===== src/rtl/dcache_defs.sv =====
// Shared definitions for the direct-mapped write-back data cache.
// Holds address geometry, block width, FSM state encoding and the byte
// helpers. There is no logic here, so it adds no latency and takes no part in flow control.
package dcache_defs;

  localparam int ADDR_W      = 8;   // CPU byte address width
  localparam int DEF_INDEX_W = 3;   // default number of index bits
  localparam int OFFSET_W    = 2;   // one block = 4 bytes = one memory word
  localparam int BLOCK_W     = 32;
  localparam int MEM_ADDR_W  = ADDR_W - OFFSET_W;  // block address {tag, index}

  // Address field positions: {tag, index, offset}
  localparam int OFFSET_LSB = 0;
  localparam int INDEX_LSB  = OFFSET_W;

  typedef enum logic [1:0] {
    IDLE      = 2'd0,
    WRITEBACK = 2'd1,
    FETCH     = 2'd2,
    UPDATE    = 2'd3
  } state_e;

  // Byte 0 sits in bits [7:0] of a block.
  function automatic logic [7:0] get_byte(input logic [BLOCK_W-1:0] blk,
                                          input logic [OFFSET_W-1:0] off);
    get_byte = blk[{off, 3'b000} +: 8];
  endfunction

  function automatic logic [BLOCK_W-1:0] put_byte(input logic [BLOCK_W-1:0] blk,
                                                  input logic [OFFSET_W-1:0] off,
                                                  input logic [7:0]          b);
    put_byte = blk;
    put_byte[{off, 3'b000} +: 8] = b;
  endfunction

endpackage


===== src/rtl/dcache_ctrl.sv =====
// Miss-handling FSM: sequences write-back, block fetch and array update.
// Latency: a request lasts until MEM_BUSYWAIT is sampled low; UPDATE takes one cycle.
// Backpressure: it stalls the CPU through busywait until the access hits in IDLE.
// Ports: req/hit/dirty/tags/index/evict_blk in from the top; mem_* out to memory;
//        state/fill_blk out to the arrays; busywait out to the CPU.
module dcache_ctrl
  import dcache_defs::*;
#(
  parameter int INDEX_W = DEF_INDEX_W,
  parameter int TAG_W   = ADDR_W - INDEX_W - OFFSET_W
) (
  input  logic                  clk,
  input  logic                  rst_n,
  input  logic                  req,
  input  logic                  hit,
  input  logic                  dirty,
  input  logic [TAG_W-1:0]      stored_tag,
  input  logic [TAG_W-1:0]      addr_tag,
  input  logic [INDEX_W-1:0]    index,
  input  logic [BLOCK_W-1:0]    evict_blk,
  input  logic                  mem_busywait,
  input  logic [BLOCK_W-1:0]    mem_readdata,
  output state_e                state,
  output logic [BLOCK_W-1:0]    fill_blk,
  output logic                  busywait,
  output logic                  mem_read,
  output logic                  mem_write,
  output logic [MEM_ADDR_W-1:0] mem_address,
  output logic [BLOCK_W-1:0]    mem_writedata
);

  state_e                state_q, state_d;
  logic                  mem_read_q, mem_read_d;
  logic                  mem_write_q, mem_write_d;
  logic [MEM_ADDR_W-1:0] mem_addr_q, mem_addr_d;
  logic [BLOCK_W-1:0]    mem_wdata_q, mem_wdata_d;
  logic [BLOCK_W-1:0]    fill_q, fill_d;

  // Memory request outputs are registered: they are set up on the edge that
  // enters WRITEBACK/FETCH and dropped on the edge that completes the request.
  always_comb begin
    state_d     = state_q;
    mem_read_d  = mem_read_q;
    mem_write_d = mem_write_q;
    mem_addr_d  = mem_addr_q;
    mem_wdata_d = mem_wdata_q;
    fill_d      = fill_q;
    unique case (state_q)
      IDLE: begin
        if (req && !hit) begin
          if (dirty) begin
            state_d     = WRITEBACK;
            mem_write_d = 1'b1;
            mem_addr_d  = {stored_tag, index};
            mem_wdata_d = evict_blk;
          end else begin
            state_d    = FETCH;
            mem_read_d = 1'b1;
            mem_addr_d = {addr_tag, index};
          end
        end
      end
      WRITEBACK: begin
        if (!mem_busywait) begin
          state_d     = FETCH;
          mem_write_d = 1'b0;
          mem_read_d  = 1'b1;
          mem_addr_d  = {addr_tag, index};
        end
      end
      FETCH: begin
        if (!mem_busywait) begin
          state_d    = UPDATE;
          mem_read_d = 1'b0;
          fill_d     = mem_readdata;
        end
      end
      UPDATE: begin
        state_d = IDLE;
      end
      default: state_d = IDLE;
    endcase
  end

  always_ff @(posedge clk or negedge rst_n) begin
    if (!rst_n) begin
      state_q     <= IDLE;
      mem_read_q  <= 1'b0;
      mem_write_q <= 1'b0;
      mem_addr_q  <= '0;
      mem_wdata_q <= '0;
      fill_q      <= '0;
    end else begin
      state_q     <= state_d;
      mem_read_q  <= mem_read_d;
      mem_write_q <= mem_write_d;
      mem_addr_q  <= mem_addr_d;
      mem_wdata_q <= mem_wdata_d;
      fill_q      <= fill_d;
    end
  end

  // Only an IDLE hit lets the CPU proceed; every other cycle with a request stalls.
  assign busywait      = req && !((state_q == IDLE) && hit);
  assign state         = state_q;
  assign fill_blk      = fill_q;
  assign mem_read      = mem_read_q;
  assign mem_write     = mem_write_q;
  assign mem_address   = mem_addr_q;
  assign mem_writedata = mem_wdata_q;

endmodule


===== src/rtl/dcache_dm_wb.sv =====
// Direct-mapped, write-back, write-allocate data cache between CPU and block memory.
// Latency: read hit is zero-stall; clean miss M+1 and dirty miss 2M+1 stall cycles after the detect cycle.
// Backpressure: BUSYWAIT holds the CPU; MEM_BUSYWAIT holds each block transfer.
// Ports: CLK, RESET (async, active low); CPU side READ/WRITE/ADDRESS/WRITEDATA -> READDATA/BUSYWAIT;
//        memory side MEM_READ/MEM_WRITE/MEM_ADDRESS/MEM_WRITEDATA -> MEM_READDATA/MEM_BUSYWAIT.
module dcache_dm_wb
  import dcache_defs::*;
#(
  parameter int INDEX_W = DEF_INDEX_W
) (
  input  logic                  CLK,
  input  logic                  RESET,
  input  logic                  READ,
  input  logic                  WRITE,
  input  logic [ADDR_W-1:0]     ADDRESS,
  input  logic [7:0]            WRITEDATA,
  output logic [7:0]            READDATA,
  output logic                  BUSYWAIT,
  output logic                  MEM_READ,
  output logic                  MEM_WRITE,
  output logic [MEM_ADDR_W-1:0] MEM_ADDRESS,
  output logic [BLOCK_W-1:0]    MEM_WRITEDATA,
  input  logic [BLOCK_W-1:0]    MEM_READDATA,
  input  logic                  MEM_BUSYWAIT
);

  localparam int TAG_W      = ADDR_W - INDEX_W - OFFSET_W;
  localparam int NUM_BLOCKS = 1 << INDEX_W;

  logic [NUM_BLOCKS-1:0]              valid_q, valid_d;
  logic [NUM_BLOCKS-1:0]              dirty_q, dirty_d;
  logic [NUM_BLOCKS-1:0][TAG_W-1:0]   tag_q, tag_d;
  logic [NUM_BLOCKS-1:0][BLOCK_W-1:0] data_q, data_d;

  logic [OFFSET_W-1:0] addr_off;
  logic [INDEX_W-1:0]  addr_idx;
  logic [TAG_W-1:0]    addr_tag;
  logic                req;
  logic                hit;
  state_e              state;
  logic [BLOCK_W-1:0]  fill_blk;

  assign addr_off = ADDRESS[OFFSET_LSB +: OFFSET_W];
  assign addr_idx = ADDRESS[INDEX_LSB +: INDEX_W];
  assign addr_tag = ADDRESS[ADDR_W-1 -: TAG_W];
  assign req      = READ || WRITE;
  assign hit      = valid_q[addr_idx] && (tag_q[addr_idx] == addr_tag);
  assign READDATA = get_byte(data_q[addr_idx], addr_off);

  dcache_ctrl #(
    .INDEX_W (INDEX_W),
    .TAG_W   (TAG_W)
  ) u_ctrl (
    .clk           (CLK),
    .rst_n         (RESET),
    .req           (req),
    .hit           (hit),
    .dirty         (dirty_q[addr_idx]),
    .stored_tag    (tag_q[addr_idx]),
    .addr_tag      (addr_tag),
    .index         (addr_idx),
    .evict_blk     (data_q[addr_idx]),
    .mem_busywait  (MEM_BUSYWAIT),
    .mem_readdata  (MEM_READDATA),
    .state         (state),
    .fill_blk      (fill_blk),
    .busywait      (BUSYWAIT),
    .mem_read      (MEM_READ),
    .mem_write     (MEM_WRITE),
    .mem_address   (MEM_ADDRESS),
    .mem_writedata (MEM_WRITEDATA)
  );

  // A store only lands on an IDLE hit; a simultaneous READ is ignored, so
  // READ+WRITE behaves as a plain store. After UPDATE the held access hits in IDLE.
  always_comb begin
    valid_d = valid_q;
    dirty_d = dirty_q;
    tag_d   = tag_q;
    data_d  = data_q;
    if (state == UPDATE) begin
      data_d[addr_idx]  = fill_blk;
      tag_d[addr_idx]   = addr_tag;
      valid_d[addr_idx] = 1'b1;
      dirty_d[addr_idx] = 1'b0;
    end else if ((state == IDLE) && hit && WRITE) begin
      data_d[addr_idx]  = put_byte(data_q[addr_idx], addr_off, WRITEDATA);
      dirty_d[addr_idx] = 1'b1;
    end
  end

  always_ff @(posedge CLK or negedge RESET) begin
    if (!RESET) begin
      valid_q <= '0;
      dirty_q <= '0;
      tag_q   <= '0;
      data_q  <= '0;
    end else begin
      valid_q <= valid_d;
      dirty_q <= dirty_d;
      tag_q   <= tag_d;
      data_q  <= data_d;
    end
  end

endmodule


===== config.mk =====
export PLATFORM = asap7
export DESIGN_NAME = dcache_dm_wb
export DESIGN_NICKNAME = d
export VERILOG_FILES = /design/src/rtl/dcache_defs.sv /design/src/rtl/dcache_ctrl.sv /design/src/rtl/dcache_dm_wb.sv
export SDC_FILE = /design/constraint.sdc
export NUM_CORES = 1
export LEC_CHECK = 0
export BUFFER_PORTS_ARGS = -buffer_cell BUFx2_ASAP7_75t_R
export CORE_MARGIN = 0.5
export CORE_UTILIZATION = 45
export CORNER = WC
export DETAILED_ROUTE_END_ITERATION = 10
export PLACE_DENSITY = 0.65
export REMOVE_ABC_BUFFERS = 1
export SYNTH_ARGS = -nofsm -noshare
export SYNTH_HDL_FRONTEND = slang
export SYNTH_HIERARCHICAL = 1
export SYNTH_MINIMUM_KEEP_SIZE = 0
export SYNTH_SLANG_ARGS = --single-unit

===== constraint.sdc =====
# times in ps, capacitances in fF
create_clock -name CLK -period 650 [get_ports CLK]
set_input_delay 32.5 -clock CLK [delete_from_list [all_inputs] [get_ports CLK]]
set_output_delay 32.5 -clock CLK [all_outputs]
set_load 1 [all_outputs]

==> metrics.txt, run 1 <==
# TYPE chip_impl_metric gauge
chip_impl_info{name="run_status",value="complete, no violations"} 1
chip_impl_metric{name="critPathMaxStageDelay",unit="ps"} 71
chip_impl_metric{name="final_layout_size_suffix_gt1_share",unit="%"} 28.7
chip_impl_metric{name="final_cell_count_no_fill",unit=""} 2399
chip_impl_metric{name="final-max-slew-violation-count",unit=""} 0
chip_impl_metric{name="m3_length",unit="mm"} 3.64
chip_impl_metric{name="die_width",unit="um"} 25.6
chip_impl_metric{name="timing.critical_path.buf_inv",unit=""} 6
chip_impl_metric{name="async_reset_ff_share",unit="%"} 100
chip_impl_info{name="worst-setup-path-type",value="in2out"} 1
chip_impl_info{name="hold_class",value="in2reg"} 1
chip_impl_info{name="critPathCaptureType",value="primary output"} 1
chip_impl_info{name="yosys_most_used_dff",value="DFFASRHQNx1"} 1
chip_impl_info{name="critical_path.slowest_cell",value="BUFx4f"} 1
chip_impl_metric{name="tritoncts.num_buffers",unit=""} 22
chip_impl_metric{name="avgRoutedWirePerCell",unit="um"} 3.00
chip_impl_info{name="path_common_cell",value="BUFx2"} 1
chip_impl_metric{name="post-synth-top-area-fraction",unit="%"} 51.5
chip_impl_metric{name="post-route-drc-count",unit=""} 0
chip_impl_metric{name="period_needed",unit="ps"} 639
chip_impl_metric{name="worst-endpoint-arrival",unit="ps"} 606
chip_impl_metric{name="std_cell_rows",unit=""} 90
chip_impl_metric{name="grt_remaining_overflow",unit=""} 0
chip_impl_metric{name="whs",unit="ps"} 3.07
chip_impl_metric{name="post-route-worst-setup-slack",unit="ps"} 11.4
chip_impl_metric{name="grt_use_total",unit="%"} 13.2
chip_impl_metric{name="yosysWarnings",unit=""} 33
chip_impl_metric{name="cap_violations",unit=""} 0
chip_impl_info{name="root_buffer",value="BUFx8"} 1
chip_impl_metric{name="postRouteAntennaNets",unit=""} 0
chip_impl_metric{name="num_io_pins",unit=""} 102
chip_impl_metric{name="num_vias",unit=""} 20000
chip_impl_metric{name="final.period_utilization",unit="%"} 98.3
chip_impl_metric{name="max_slew.worst_pin.slew",unit="ps"} 283
chip_impl_metric{name="initialDrtViolationCount",unit=""} 552
chip_impl_info{name="rsz_0062_raised_after_global_routing",value="false"} 1
chip_impl_info{name="netlist_top_cells_area",value="DFFASRHQNx1 (52%), OAI22x1 (12%), AO21x1 (4.1%)"} 1
chip_impl_info{name="hold_crit_start",value="MEM_READDATA[16]"} 1
chip_impl_metric{name="num_antenna_cells",unit=""} 0
chip_impl_metric{name="detailedRoute.firstPassIterationCount",unit=""} 4
chip_impl_metric{name="clock_sinks",unit=""} 370
chip_impl_metric{name="finalHoldViolCount",unit=""} 0
chip_impl_metric{name="reg2reg_setup_slack",unit="ps"} 31
chip_impl_metric{name="post-place-ws",unit="ps"} 0.893
chip_impl_metric{name="timing.critical_path.fanout_max",unit=""} 23
chip_impl_info{name="top_delay_family_on_crit_path",value="buffers and inverters"} 1
chip_impl_metric{name="clock_latency",unit="ps"} 135
chip_impl_metric{name="die-height",unit="um"} 25.6
chip_impl_metric{name="start_util",unit="%"} 45.7
chip_impl_metric{name="layout_area_overhead",unit="%"} 15.1
chip_impl_info{name="cts_tree",value="done"} 1
chip_impl_metric{name="grt_pass1_vias",unit=""} 17400
chip_impl_metric{name="final_nets",unit=""} 2260
chip_impl_metric{name="power.static_leakage",unit="nW"} 2770
chip_impl_metric{name="slew_headroom",unit="%"} 11.5
chip_impl_metric{name="grt_start_max_net_pins",unit=""} 80
chip_impl_metric{name="fillCellCount",unit=""} 2937
chip_impl_info{name="crit_start_category",value="input pin"} 1
chip_impl_metric{name="skew",unit="ps"} 13.3
chip_impl_metric{name="numPortBuffers",unit=""} 101
chip_impl_metric{name="synthCells",unit=""} 1666
chip_impl_metric{name="die-area",unit="sq um"} 655
chip_impl_metric{name="cts_buffer_depth",unit=""} 3
chip_impl_metric{name="grt_first_pass_wirelength",unit="mm"} 10.6
chip_impl_metric{name="place_inst",unit=""} 2237
chip_impl_info{name="launching_element_of_the_worst_setup_path",value="ADDRESS[4]"} 1
chip_impl_metric{name="setup-violations-final",unit=""} 0
chip_impl_info{name="timing.rr.start",value="tag_q[22]$_DFFE_PN0P_"} 1
chip_impl_metric{name="std_cell_core_area",unit="sq um"} 596
chip_impl_metric{name="mappedNetlistArea",unit="sq um"} 272
chip_impl_metric{name="place_hpwl",unit="mm"} 4.77
chip_impl_info{name="timing.critical_path.cells",value="BUFx2, BUFx2, BUFx4f, OR3x1, BUFx6f, OA222x2, INVx1, OR3x1, OR2x2, OA211x2, AO21x1, BUFx2"} 1
chip_impl_metric{name="wirelength",unit="mm"} 7.21
chip_impl_metric{name="powerDensity",unit="nW/um^2"} 7430
chip_impl_metric{name="synth_cell_type_count",unit=""} 42
chip_impl_metric{name="yosys_register_bits",unit=""} 370
chip_impl_metric{name="vdd_drop_max",unit="mV"} 2.34
chip_impl_metric{name="achievable-frequency",unit="MHz"} 1570
chip_impl_metric{name="clkTransAtPathRegs",unit="ps"} 25
chip_impl_metric{name="drt-m2-wl",unit="mm"} 2.55
chip_impl_metric{name="detail_route.vias_per_cell",unit=""} 8.34
chip_impl_metric{name="finalWeightedCongestion",unit=""} 0.576
chip_impl_info{name="synth_largest_area_cell",value="DFFASRHQNx1"} 1
chip_impl_metric{name="cts_htree_levels",unit=""} 1
chip_impl_metric{name="yosysSeqAreaShare",unit="%"} 51.5
chip_impl_metric{name="syn_avg_cell_area",unit="sq um"} 0.163
chip_impl_metric{name="wl_m4",unit="um"} 913
chip_impl_metric{name="worst_ep_required_time",unit="ps"} 618
[metal layers]
layer  global-route usage [%]  part of all wire (%)  vias to the layer above
M7                          0                     0                        -
M6                          0                     0                        0
M5                       1.56                   1.5                        0
M4                       3.14                    13                      136
M3                       27.3                    50                     1625
M2                       32.4                    35                    11600
M1                          -                     -                     6640
[registers in the layout (all words and copies together), names as in the netlist]
name,count
u_ctrl/mem_read,1
dirty_q,8
u_ctrl/state,2
u_ctrl/fill_blk,32
u_ctrl/mem_writedata,32
tag_q,24
data_q,256
valid_q,8
u_ctrl/mem_write,1
u_ctrl/mem_address,6
[cells by family (layout without fill, tap and decap cells)]
group           after synthesis  count (layout)  share of synthesized area, %
compound gates              635             635                          29.5
xor+xnor                      1               1                        0.0643
buf+inv                     361             546                          9.02
other cells                   2             370                        0.0321
simple gates                297             297                          9.82
flops                       370             370                          51.5
[cell type report]
cell class	instances	area, sq um	share of cell area, %
clock buffers	33	8.31	2.65
inverters	164	7.30	2.33
tie cells	370	16.2	5.16
multi-input cells	933	107	34.2
flip-flops and latches	370	140	44.7
clock inverters	3	0.219	0.0698
repair buffers	346	28.6	9.12
well taps	180	5.25	1.67
[cells in the final DEF, fill, tap and decap left out, types with 4 or more instances in the layout]
master       synthesis  routed
DFFASRHQNx1        370     370
TIEHIx1              2     370
BUFx2              139     284
OAI22x1            221     221
INVx1              159     159
AO21x1             128     128
NOR2x1              92      92
AO32x1              69      69
NAND2x1             68      68
OA21x2              44      44
OA22x2              43      43
AND2x2              38      38
BUFx6f               6      36
OA222x2             35      35
OR2x2               31      31
OA211x2             30      30
OR3x1               30      30
AOI22x1             27      27
AND3x1              27      26
BUFx3               38      24
BUFx16f              0      20
AO21x2              14      14
BUFx8                0      10
OAI21x1              8       8
AOI21x1              8       8
INVx3                1       5
OA33x2               4       4
[cell usage after synthesis, types with 2 or more instances]
library cell and count:
DFFASRHQNx1 370, BUFx4f 5, NAND3x1 2, OR3x1 30, INVx2 3, NAND2x2 2
OA21x2 44, OA211x2 30, NOR2x1 92, BUFx6f 6, AND2x2 38, AOI22x1 27
BUFx3 38, AO32x1 69, OA22x2 43, OA33x2 4, TIEHIx1 2, AO21x1 128
BUFx2 139, OR2x2 31, BUFx12f 9, AOI21x1 8, INVx1 159, OA222x2 35
OAI22x1 221, AO21x2 14, OAI21x1 8, OR4x1 2, NAND2x1 68, AND3x1 27
[final timing paths]
| path | end | cells past startpoint |
|---|---|---|
| min | u_ctrl/fill_blk[16]$_DFFE_PN0P_ | 5 |
| max | READDATA[5] | 12 |
| min reg2reg | valid_q[4]$_DFFE_PN0P_ | 1 |
| max reg2reg | data_q[80]$_DFFE_PN0P_ | 9 |
| min in group asynchronous | data_q[19]$_DFFE_PN0P_ | 4 |
| max in group asynchronous | u_ctrl/mem_writedata[28]$_DFFE_PN0P_ | 4 |
[tightest hold or removal path: stages]
cell    delay (ps)
BUFx2           23
BUFx2           26
BUFx2           26
AO21x1          29
BUFx2           26
[power breakdown]
group,switching [mW],internal [mW],total (mW),leakage (nW)
Sequential,0.188,0.907,1.10,871
Clock,0.181,0.209,0.390,179
Combinational,0.420,0.423,0.844,1720
[per-stage QoR]
stage / total power [mW] / utilization (%) / TNS (ps) / instance area (sq um)
6_report: 2.33 / 52.6 / 0 / 313
5_1_grt: 2.40 / 52.6 / 0 / 313
4_1_cts: 2.32 / 52.4 / 0 / 312
3_5_place_dp: 1.90 / 49.6 / 0 / 296
3_3_place_gp: 1.89 / 49.6 / 0 / 296
2_1_floorplan: 1.71 / - / -35263 / 271
[what timing repair did]
action | in CTS | in global routing
hold buffers | 113 | 7
endpoints found under the hold margin | 145 | 7
setup buffers | 0 | 6
setup endpoints to repair | 0 | 21
Power figures use the tool's default switching activity.
==> run 2: changes to the inputs <==
--- a/config.mk
+++ b/config.mk
@@ -10,7 +10,6 @@
 export CORE_UTILIZATION = 45
 export CORNER = WC
 export DETAILED_ROUTE_END_ITERATION = 10
-export PLACE_DENSITY = 0.65
 export REMOVE_ABC_BUFFERS = 1
 export SYNTH_ARGS = -nofsm -noshare
 export SYNTH_HDL_FRONTEND = slang
==> metrics.txt, run 2 (synthesized netlist as in run 1, its figures left out) <==
# TYPE chip_impl_metric gauge
chip_impl_metric{name="die_width",unit="um"} 25.6
chip_impl_info{name="hold_class",value="in2reg"} 1
chip_impl_metric{name="final_core_utilization",unit="%"} 52.7
chip_impl_metric{name="die-area",unit="sq um"} 655
chip_impl_metric{name="m3_length",unit="mm"} 3.63
chip_impl_info{name="worst-setup-path-type",value="reg2reg"} 1
chip_impl_info{name="rsz_0062_raised_after_global_routing",value="false"} 1
chip_impl_metric{name="cts_buffer_depth",unit=""} 3
chip_impl_metric{name="post-place-ws",unit="ps"} 11.9
chip_impl_metric{name="final.period_utilization",unit="%"} 98.4
chip_impl_metric{name="clock_latency",unit="ps"} 136
chip_impl_metric{name="whs",unit="ps"} 6.10
chip_impl_metric{name="grt_start_max_net_pins",unit=""} 77
chip_impl_info{name="launching_element_of_the_worst_setup_path",value="tag_q[4]$_DFFE_PN0P_"} 1
chip_impl_metric{name="post-route-worst-setup-slack",unit="ps"} 10.5
chip_impl_info{name="run_status",value="complete, no violations"} 1
chip_impl_metric{name="sequential_cell_area",unit="sq um"} 140
chip_impl_metric{name="cts_htree_levels",unit=""} 1
chip_impl_metric{name="powerDensity",unit="nW/um^2"} 7450
chip_impl_metric{name="wirelength",unit="mm"} 7.33
chip_impl_metric{name="std_cell_rows",unit=""} 90
chip_impl_metric{name="global_routing_m4_resource_utilization",unit="%"} 3.10
chip_impl_metric{name="final-max-slew-violation-count",unit=""} 0
chip_impl_metric{name="place_hpwl",unit="mm"} 4.85
chip_impl_metric{name="max_slew.worst_pin.slew",unit="ps"} 266
chip_impl_metric{name="num_vias",unit=""} 20000
chip_impl_metric{name="die-height",unit="um"} 25.6
chip_impl_metric{name="grt_use_total",unit="%"} 13.5
chip_impl_info{name="crit_start_category",value="register"} 1
chip_impl_info{name="root_buffer",value="BUFx8"} 1
chip_impl_metric{name="period_needed",unit="ps"} 639
chip_impl_metric{name="detailedRoute.firstPassIterationCount",unit=""} 4
chip_impl_metric{name="grt_pass1_vias",unit=""} 17300
chip_impl_metric{name="std_cell_core_area",unit="sq um"} 596
chip_impl_metric{name="post-route-drc-count",unit=""} 0
chip_impl_metric{name="grt_first_pass_wirelength",unit="mm"} 10.8
chip_impl_metric{name="finalWeightedCongestion",unit=""} 0.572
chip_impl_metric{name="numPortBuffers",unit=""} 101
chip_impl_metric{name="avgRoutedWirePerCell",unit="um"} 3.05
chip_impl_metric{name="clkTransAtPathRegs",unit="ps"} 25
chip_impl_info{name="mostFrequentLayoutCells",value="DFFASRHQNx1 (370), TIEHIx1 (370), BUFx2 (290)"} 1
chip_impl_metric{name="worst-endpoint-arrival",unit="ps"} 730
chip_impl_metric{name="fillCellCount",unit=""} 3006
chip_impl_metric{name="worst_ep_required_time",unit="ps"} 741
chip_impl_info{name="cts_tree",value="done"} 1
chip_impl_metric{name="postRouteAntennaNets",unit=""} 0
chip_impl_metric{name="cts_setup_buffers",unit=""} 0
chip_impl_metric{name="vdd_drop_max",unit="mV"} 2.17
chip_impl_metric{name="multi_input_comb_area",unit="sq um"} 107
chip_impl_metric{name="skew",unit="ps"} 15.2
chip_impl_metric{name="slew_headroom",unit="%"} 16.9
chip_impl_metric{name="detail_route.vias_per_cell",unit=""} 8.32
chip_impl_metric{name="achievable-frequency",unit="MHz"} 1560
chip_impl_metric{name="tritoncts.num_buffers",unit=""} 23
chip_impl_metric{name="power.static_leakage",unit="nW"} 2760
chip_impl_metric{name="cap_violations",unit=""} 0
chip_impl_metric{name="clock_sinks",unit=""} 370
chip_impl_metric{name="start_util",unit="%"} 45.7
chip_impl_metric{name="final_layout_size_suffix_gt1_share",unit="%"} 28.9
chip_impl_info{name="critPathCaptureType",value="register"} 1
chip_impl_metric{name="num_io_pins",unit=""} 102
chip_impl_metric{name="finalHoldViolCount",unit=""} 0
chip_impl_metric{name="wl_m4",unit="um"} 905
chip_impl_metric{name="timing.critical_path.fanout_max",unit=""} 13
chip_impl_metric{name="grt.m3_usage",unit="%"} 27.3
chip_impl_metric{name="setup-violations-final",unit=""} 0
chip_impl_metric{name="grtUsagem2",unit="%"} 33.9
chip_impl_info{name="timing.rr.start",value="tag_q[4]$_DFFE_PN0P_"} 1
chip_impl_info{name="grt_busiest_layer",value="M2"} 1
chip_impl_metric{name="flip_flop_count_of_the_largest_register_after_layout",unit=""} 256
chip_impl_metric{name="layout_area_overhead",unit="%"} 15.3
chip_impl_info{name="largest_reg_by_ff_count",value="data_q"} 1
chip_impl_metric{name="final_nets",unit=""} 2263
chip_impl_metric{name="grt_remaining_overflow",unit=""} 0
chip_impl_metric{name="num_antenna_cells",unit=""} 0
chip_impl_metric{name="initialDrtViolationCount",unit=""} 533
chip_impl_info{name="hold_crit_start",value="MEM_READDATA[26]"} 1
chip_impl_metric{name="drt-m2-wl",unit="mm"} 2.68
## run 2: repair_timing
item,CTS,global route
endpoints found under the hold margin,130,0
hold buffers,128,0
endpoints found under the setup margin,0,12
## run 2: cell type report
| class | instances | area share [%] |
|---|---|---|
| tie | 370 | 5.16 |
| clock inverter | 9 | 0.246 |
| clock buffer | 32 | 2.60 |
| multi-input combinational | 933 | 34.2 |
| sequential | 370 | 44.7 |
| inverter | 164 | 2.33 |
| tap | 180 | 1.67 |
| timing repair buffer | 348 | 9.07 |
## run 2: final timing paths
path / slack, ps / endpoint / cells past startpoint
setup / recovery: 11 / data_q[169]$_DFFE_PN0P_ / 9
hold / removal: 6 / u_ctrl/fill_blk[26]$_DFFE_PN0P_ / 5
setup reg to reg: 11 / data_q[169]$_DFFE_PN0P_ / 9
hold reg to reg: 80 / valid_q[4]$_DFFE_PN0P_ / 1
max in group asynchronous: 521 / data_q[247]$_DFFE_PN0P_ / 5
min in group asynchronous: 12 / data_q[21]$_DFFE_PN0P_ / 5
## run 2: critical path, stage by stage (launching register included)
cell	delay (ps)
DFFASRHQNx1	103
AND2x2	44
AO21x1	34
OA22x2	46
NAND3x1	25
AND4x1	68
AND3x4	73
BUFx2	74
AOI22x1	80
OAI22x1	39
## run 2: layer usage
layer | vias up | part of all wire [%]
M7 | - | 0
M5 | 0 | 1.7
M3 | 1609 | 49
M2 | 11600 | 37
M4 | 134 | 12
M6 | 0 | 0
M1 | 6649 | -
## run 2: through the flow
| stage | area (sq um) | instances | total power, mW | TNS [ps] |
|---|---|---|---|---|
| 6_report | 314 | 2406 | 2.34 | 0 |
| 5_1_grt | 314 | 2406 | 2.41 | 0 |
| 4_1_cts | 314 | 2406 | 2.33 | 0 |
| 3_5_place_dp | 295 | 2237 | 1.90 | 0 |
| 3_3_place_gp | 295 | 2237 | 1.89 | 0 |
| 2_1_floorplan | 271 | 1837 | 1.71 | -35263 |
## run 2: power by group
| group | total, mW | internal, mW | switching, mW |
|---|---|---|---|
| clock network | 0.400 | 0.210 | 0.190 |
| registers | 1.09 | 0.907 | 0.187 |
| logic | 0.843 | 0.423 | 0.418 |
==> run 3: changes to the inputs <==
--- a/config.mk
+++ b/config.mk
@@ -5,6 +5,7 @@
 export SDC_FILE = /design/constraint.sdc
 export NUM_CORES = 1
 export LEC_CHECK = 0
+export ABC_AREA = 1
 export BUFFER_PORTS_ARGS = -buffer_cell BUFx2_ASAP7_75t_R
 export CORE_MARGIN = 0.5
 export CORE_UTILIZATION = 45
==> constraint.sdc (replaced) <==
# times in ps, capacitances in fF
create_clock -name CLK -period 625 [get_ports CLK]
set_input_delay 31.25 -clock CLK [delete_from_list [all_inputs] [get_ports CLK]]
set_output_delay 31.25 -clock CLK [all_outputs]
set_load 1 [all_outputs]
==> metrics.txt, run 3 <==
# TYPE chip_impl_metric gauge
chip_impl_info{name="run_status",value="complete, no violations"} 1
chip_impl_metric{name="final.period_utilization",unit="%"} 97.8
chip_impl_metric{name="whs",unit="ps"} 16.2
chip_impl_metric{name="place_hpwl",unit="mm"} 7.31
chip_impl_metric{name="yosysSeqAreaShare",unit="%"} 33.1
chip_impl_metric{name="detailedRoute.firstPassIterationCount",unit=""} 4
chip_impl_metric{name="final_nets",unit=""} 3759
chip_impl_metric{name="finalWeightedCongestion",unit=""} 0.575
chip_impl_metric{name="post-route-cell-area",unit="sq um"} 471
chip_impl_metric{name="postRouteAntennaNets",unit=""} 0
chip_impl_metric{name="wl_m4",unit="mm"} 1.12
chip_impl_metric{name="mappedNetlistArea",unit="sq um"} 424
chip_impl_metric{name="finalHoldViolCount",unit=""} 0
chip_impl_metric{name="total_switching_power",unit="uW"} 954
chip_impl_info{name="rsz_0062_raised_after_global_routing",value="true"} 1
chip_impl_metric{name="synth_cell_type_count",unit=""} 34
chip_impl_metric{name="power_report.internal_total",unit="mW"} 1.11
chip_impl_metric{name="worst-r2r-cell-count",unit=""} 14
chip_impl_info{name="critical_path.slowest_cell",value="OR4x1"} 1
chip_impl_metric{name="achievable-frequency",unit="MHz"} 1640
chip_impl_metric{name="reg2reg_setup_slack",unit="ps"} 18
chip_impl_metric{name="worst_ep_required_time",unit="ps"} 594
chip_impl_metric{name="grt_pass1_vias",unit=""} 26400
chip_impl_metric{name="flip_flop_count_of_the_largest_register_after_layout",unit=""} 256
chip_impl_metric{name="dpl_cell_area",unit="sq um"} 449
chip_impl_metric{name="grt_start_max_net_pins",unit=""} 72
chip_impl_metric{name="clock_power_share",unit="%"} 22.3
chip_impl_metric{name="grt_use_total",unit="%"} 13.6
chip_impl_metric{name="post-place-ws",unit="ps"} -0.360
chip_impl_metric{name="post-route-worst-setup-slack",unit="ps"} 13.8
chip_impl_metric{name="post-route-drc-count",unit=""} 0
chip_impl_metric{name="final_layout_size_suffix_gt1_share",unit="%"} 21.8
chip_impl_metric{name="wirelength",unit="mm"} 11.4
chip_impl_info{name="mostFrequentLayoutCells",value="NAND2x1 (495), OAI21x1 (483), INVx1 (400)"} 1
chip_impl_info{name="worst-setup-path-type",value="in2out"} 1
chip_impl_metric{name="power.share.sequential",unit="%"} 28.8
chip_impl_info{name="hold_class",value="in2reg"} 1
chip_impl_metric{name="tritoncts.num_buffers",unit=""} 25
chip_impl_metric{name="final_cell_count_no_fill",unit=""} 4005
chip_impl_metric{name="grt_first_pass_wirelength",unit="mm"} 16.6
chip_impl_metric{name="period_needed",unit="ps"} 611
chip_impl_metric{name="avgRoutedWirePerCell",unit="um"} 2.84
chip_impl_metric{name="max_slew.worst_pin.slew",unit="ps"} 273
chip_impl_info{name="crit_start_category",value="input pin"} 1
chip_impl_info{name="timing.critical_path.cells",value="BUFx2, BUFx4, INVx6, BUFx6f, NOR2x1, BUFx6f, BUFx5, NAND2x1, AND4x1, NAND2x1, AND3x1, OR4x1, BUFx2"} 1
chip_impl_metric{name="start_util",unit="%"} 45.3
chip_impl_metric{name="cts_htree_levels",unit=""} 1
chip_impl_metric{name="std_cell_core_area",unit="sq um"} 934
chip_impl_metric{name="setup-violations-final",unit=""} 0
chip_impl_metric{name="clock_latency",unit="ps"} 142
chip_impl_info{name="layout.cells.most_common",value="NAND2x1"} 1
chip_impl_metric{name="power.static_leakage",unit="nW"} 5150
chip_impl_metric{name="initialDrtViolationCount",unit=""} 562
chip_impl_metric{name="clock_sinks",unit=""} 370
chip_impl_info{name="cts_tree",value="done"} 1
chip_impl_metric{name="detail_route.vias_per_cell",unit=""} 7.67
chip_impl_metric{name="slew_headroom",unit="%"} 14.7
chip_impl_metric{name="layout_area_overhead",unit="%"} 11.2
chip_impl_metric{name="powerDensity",unit="nW/um^2"} 4380
chip_impl_metric{name="numPortBuffers",unit=""} 101
chip_impl_metric{name="vdd_drop_max",unit="mV"} 2.29
chip_impl_info{name="yosysMostFrequentCell",value="NAND2x1"} 1
chip_impl_metric{name="num_antenna_cells",unit=""} 0
chip_impl_metric{name="cts_buffer_depth",unit=""} 3
chip_impl_info{name="synth_largest_area_cell",value="DFFASRHQNx1"} 1
chip_impl_metric{name="die-area",unit="sq um"} 1000
chip_impl_metric{name="yosys_register_bits",unit=""} 370
chip_impl_metric{name="die-height",unit="um"} 31.7
chip_impl_metric{name="place_inst",unit=""} 3803
chip_impl_metric{name="post-synth-top-area-fraction",unit="%"} 33.1
chip_impl_metric{name="skew",unit="ps"} 16.8
chip_impl_metric{name="drt-m2-wl",unit="mm"} 4.22
chip_impl_metric{name="m3_length",unit="mm"} 5.86
chip_impl_metric{name="synthCells",unit=""} 3121
chip_impl_metric{name="cap_violations",unit=""} 0
chip_impl_metric{name="die_width",unit="um"} 31.7
chip_impl_info{name="netlist_top_cells_area",value="DFFASRHQNx1 (33%), OAI21x1 (13%), NAND2x1 (10%)"} 1
chip_impl_info{name="yosys_most_used_dff",value="DFFASRHQNx1"} 1
chip_impl_metric{name="critPathMaxStageDelay",unit="ps"} 66
chip_impl_metric{name="std_cell_rows",unit=""} 113
chip_impl_metric{name="syn_avg_cell_area",unit="sq um"} 0.136
chip_impl_info{name="critPathCaptureType",value="primary output"} 1
chip_impl_info{name="ys_top_cells_by_count",value="NAND2x1 (497), OAI21x1 (483), INVx1 (415)"} 1
chip_impl_metric{name="pwr-share-comb",unit="%"} 48.9
chip_impl_metric{name="num_io_pins",unit=""} 102
chip_impl_metric{name="num_vias",unit=""} 30700
chip_impl_info{name="largest_reg_by_ff_count",value="data_q"} 1
chip_impl_metric{name="yosysWarnings",unit=""} 33
chip_impl_metric{name="async_reset_ff_share",unit="%"} 100
chip_impl_metric{name="worst_hold_path.num_cells",unit=""} 7
chip_impl_metric{name="netSwitchingFraction",unit="%"} 46.2
chip_impl_metric{name="grt_remaining_overflow",unit=""} 0
chip_impl_metric{name="timing.critical_path.fanout_max",unit=""} 18
chip_impl_metric{name="final-max-slew-violation-count",unit=""} 0
chip_impl_metric{name="worst-endpoint-arrival",unit="ps"} 580
chip_impl_info{name="root_buffer",value="BUFx8"} 1
chip_impl_metric{name="clkTransAtPathRegs",unit="ps"} 28
run 3: cell count changes in the layout (fill, tap and decap cells not counted), sizes merged, moves of 69 or more:
| cell | previous run | this run |
|---|---|---|
| NAND2 | 70 | 758 |
| NAND3 | 2 | 269 |
| BUF | 380 | 492 |
| OAI21 | 8 | 483 |
| AO32 | 69 | 0 |
| OAI22 | 221 | 83 |
| INV | 173 | 428 |
run 3: logic make-up (layout without fill, tap and decap cells):
kind of cell,count (synthesis),in the layout,share of synthesized area (%)
other,2,370,0.0207
DFF,370,370,33.1
and+or+nand+nor,1292,1292,35.2
AOI/OAI and AO/OA,767,767,20.9
buffers and inverters,687,920,10.7
xor gates and xnor gates,3,3,0.114
run 3: stage by stage:
step / util, % / power [mW] / setup TNS, ps
finish: 50.4 / 2.06 / 0
global route: 50.4 / 2.13 / -14.5
CTS: 50.3 / 2.06 / 0
detailed placement: 48.0 / 1.56 / -0.360
global placement: 48.0 / 1.56 / -10.6
floorplan: - / 1.19 / -603416
run 3: path summary, 6_finish.rpt:
| kind | from | to |
|---|---|---|
| setup / recovery | ADDRESS[2] | READDATA[3] |
| hold / removal | MEM_BUSYWAIT | u_ctrl/state[0]$_DFFE_PN0P_ |
| setup reg to reg | tag_q[21]$_DFFE_PN0P_ | data_q[54]$_DFFE_PN0P_ |
| hold reg to reg | u_ctrl/mem_writedata[22]$_DFFE_PN0P_ | u_ctrl/mem_writedata[22]$_DFFE_PN0P_ |
| max in group asynchronous | RESET | data_q[213]$_DFFE_PN0P_ |
| min in group asynchronous | RESET | u_ctrl/mem_writedata[2]$_DFFE_PN0P_ |
run 3: what timing repair did:
| item | CTS | global route |
|---|---|---|
| hold buffers | 148 | 1 |
| pin swaps | 1 | 12 |
| setup buffers | 1 | 10 |
| setup endpoints to repair | 1 | 12 |
| hold endpoints to repair | 123 | 1 |
run 3: worst max-delay path: cells and delay by family:
kind                   cells  cell delay [ps]
buffers and inverters      7              290
and+or+nand+nor            6              239
run 3: cell type report:
class / instances / area [sq um]
multi-input combinational: 2062 / 238
tie: 370 / 16.2
tap: 283 / 8.25
timing repair buffer: 456 / 39.3
sequential: 370 / 140
clock inverter: 7 / 0.612
fill: 5172 / 463
inverter: 421 / 19.0
clock buffer: 36 / 9.35
run 3: power groups by stage:
stage                     logic (mW)  registers, mW  clock network [mW]
after floorplan                0.618          0.571                   0
after global placement         0.954          0.602                   0
after detailed placement       0.956          0.603                   0
after CTS                      0.997          0.594               0.465
after global routing            1.05          0.599               0.482
final                           1.01          0.594               0.461
run 3: routing by layer:
metal | global-route usage, % | part of all wire (%)
M3 | 29.2 | 51
M4 | 1.89 | 9.8
M5 | 1.42 | 1.7
M6 | 0 | 0
M2 | 33.1 | 37
M7 | 0 | 0
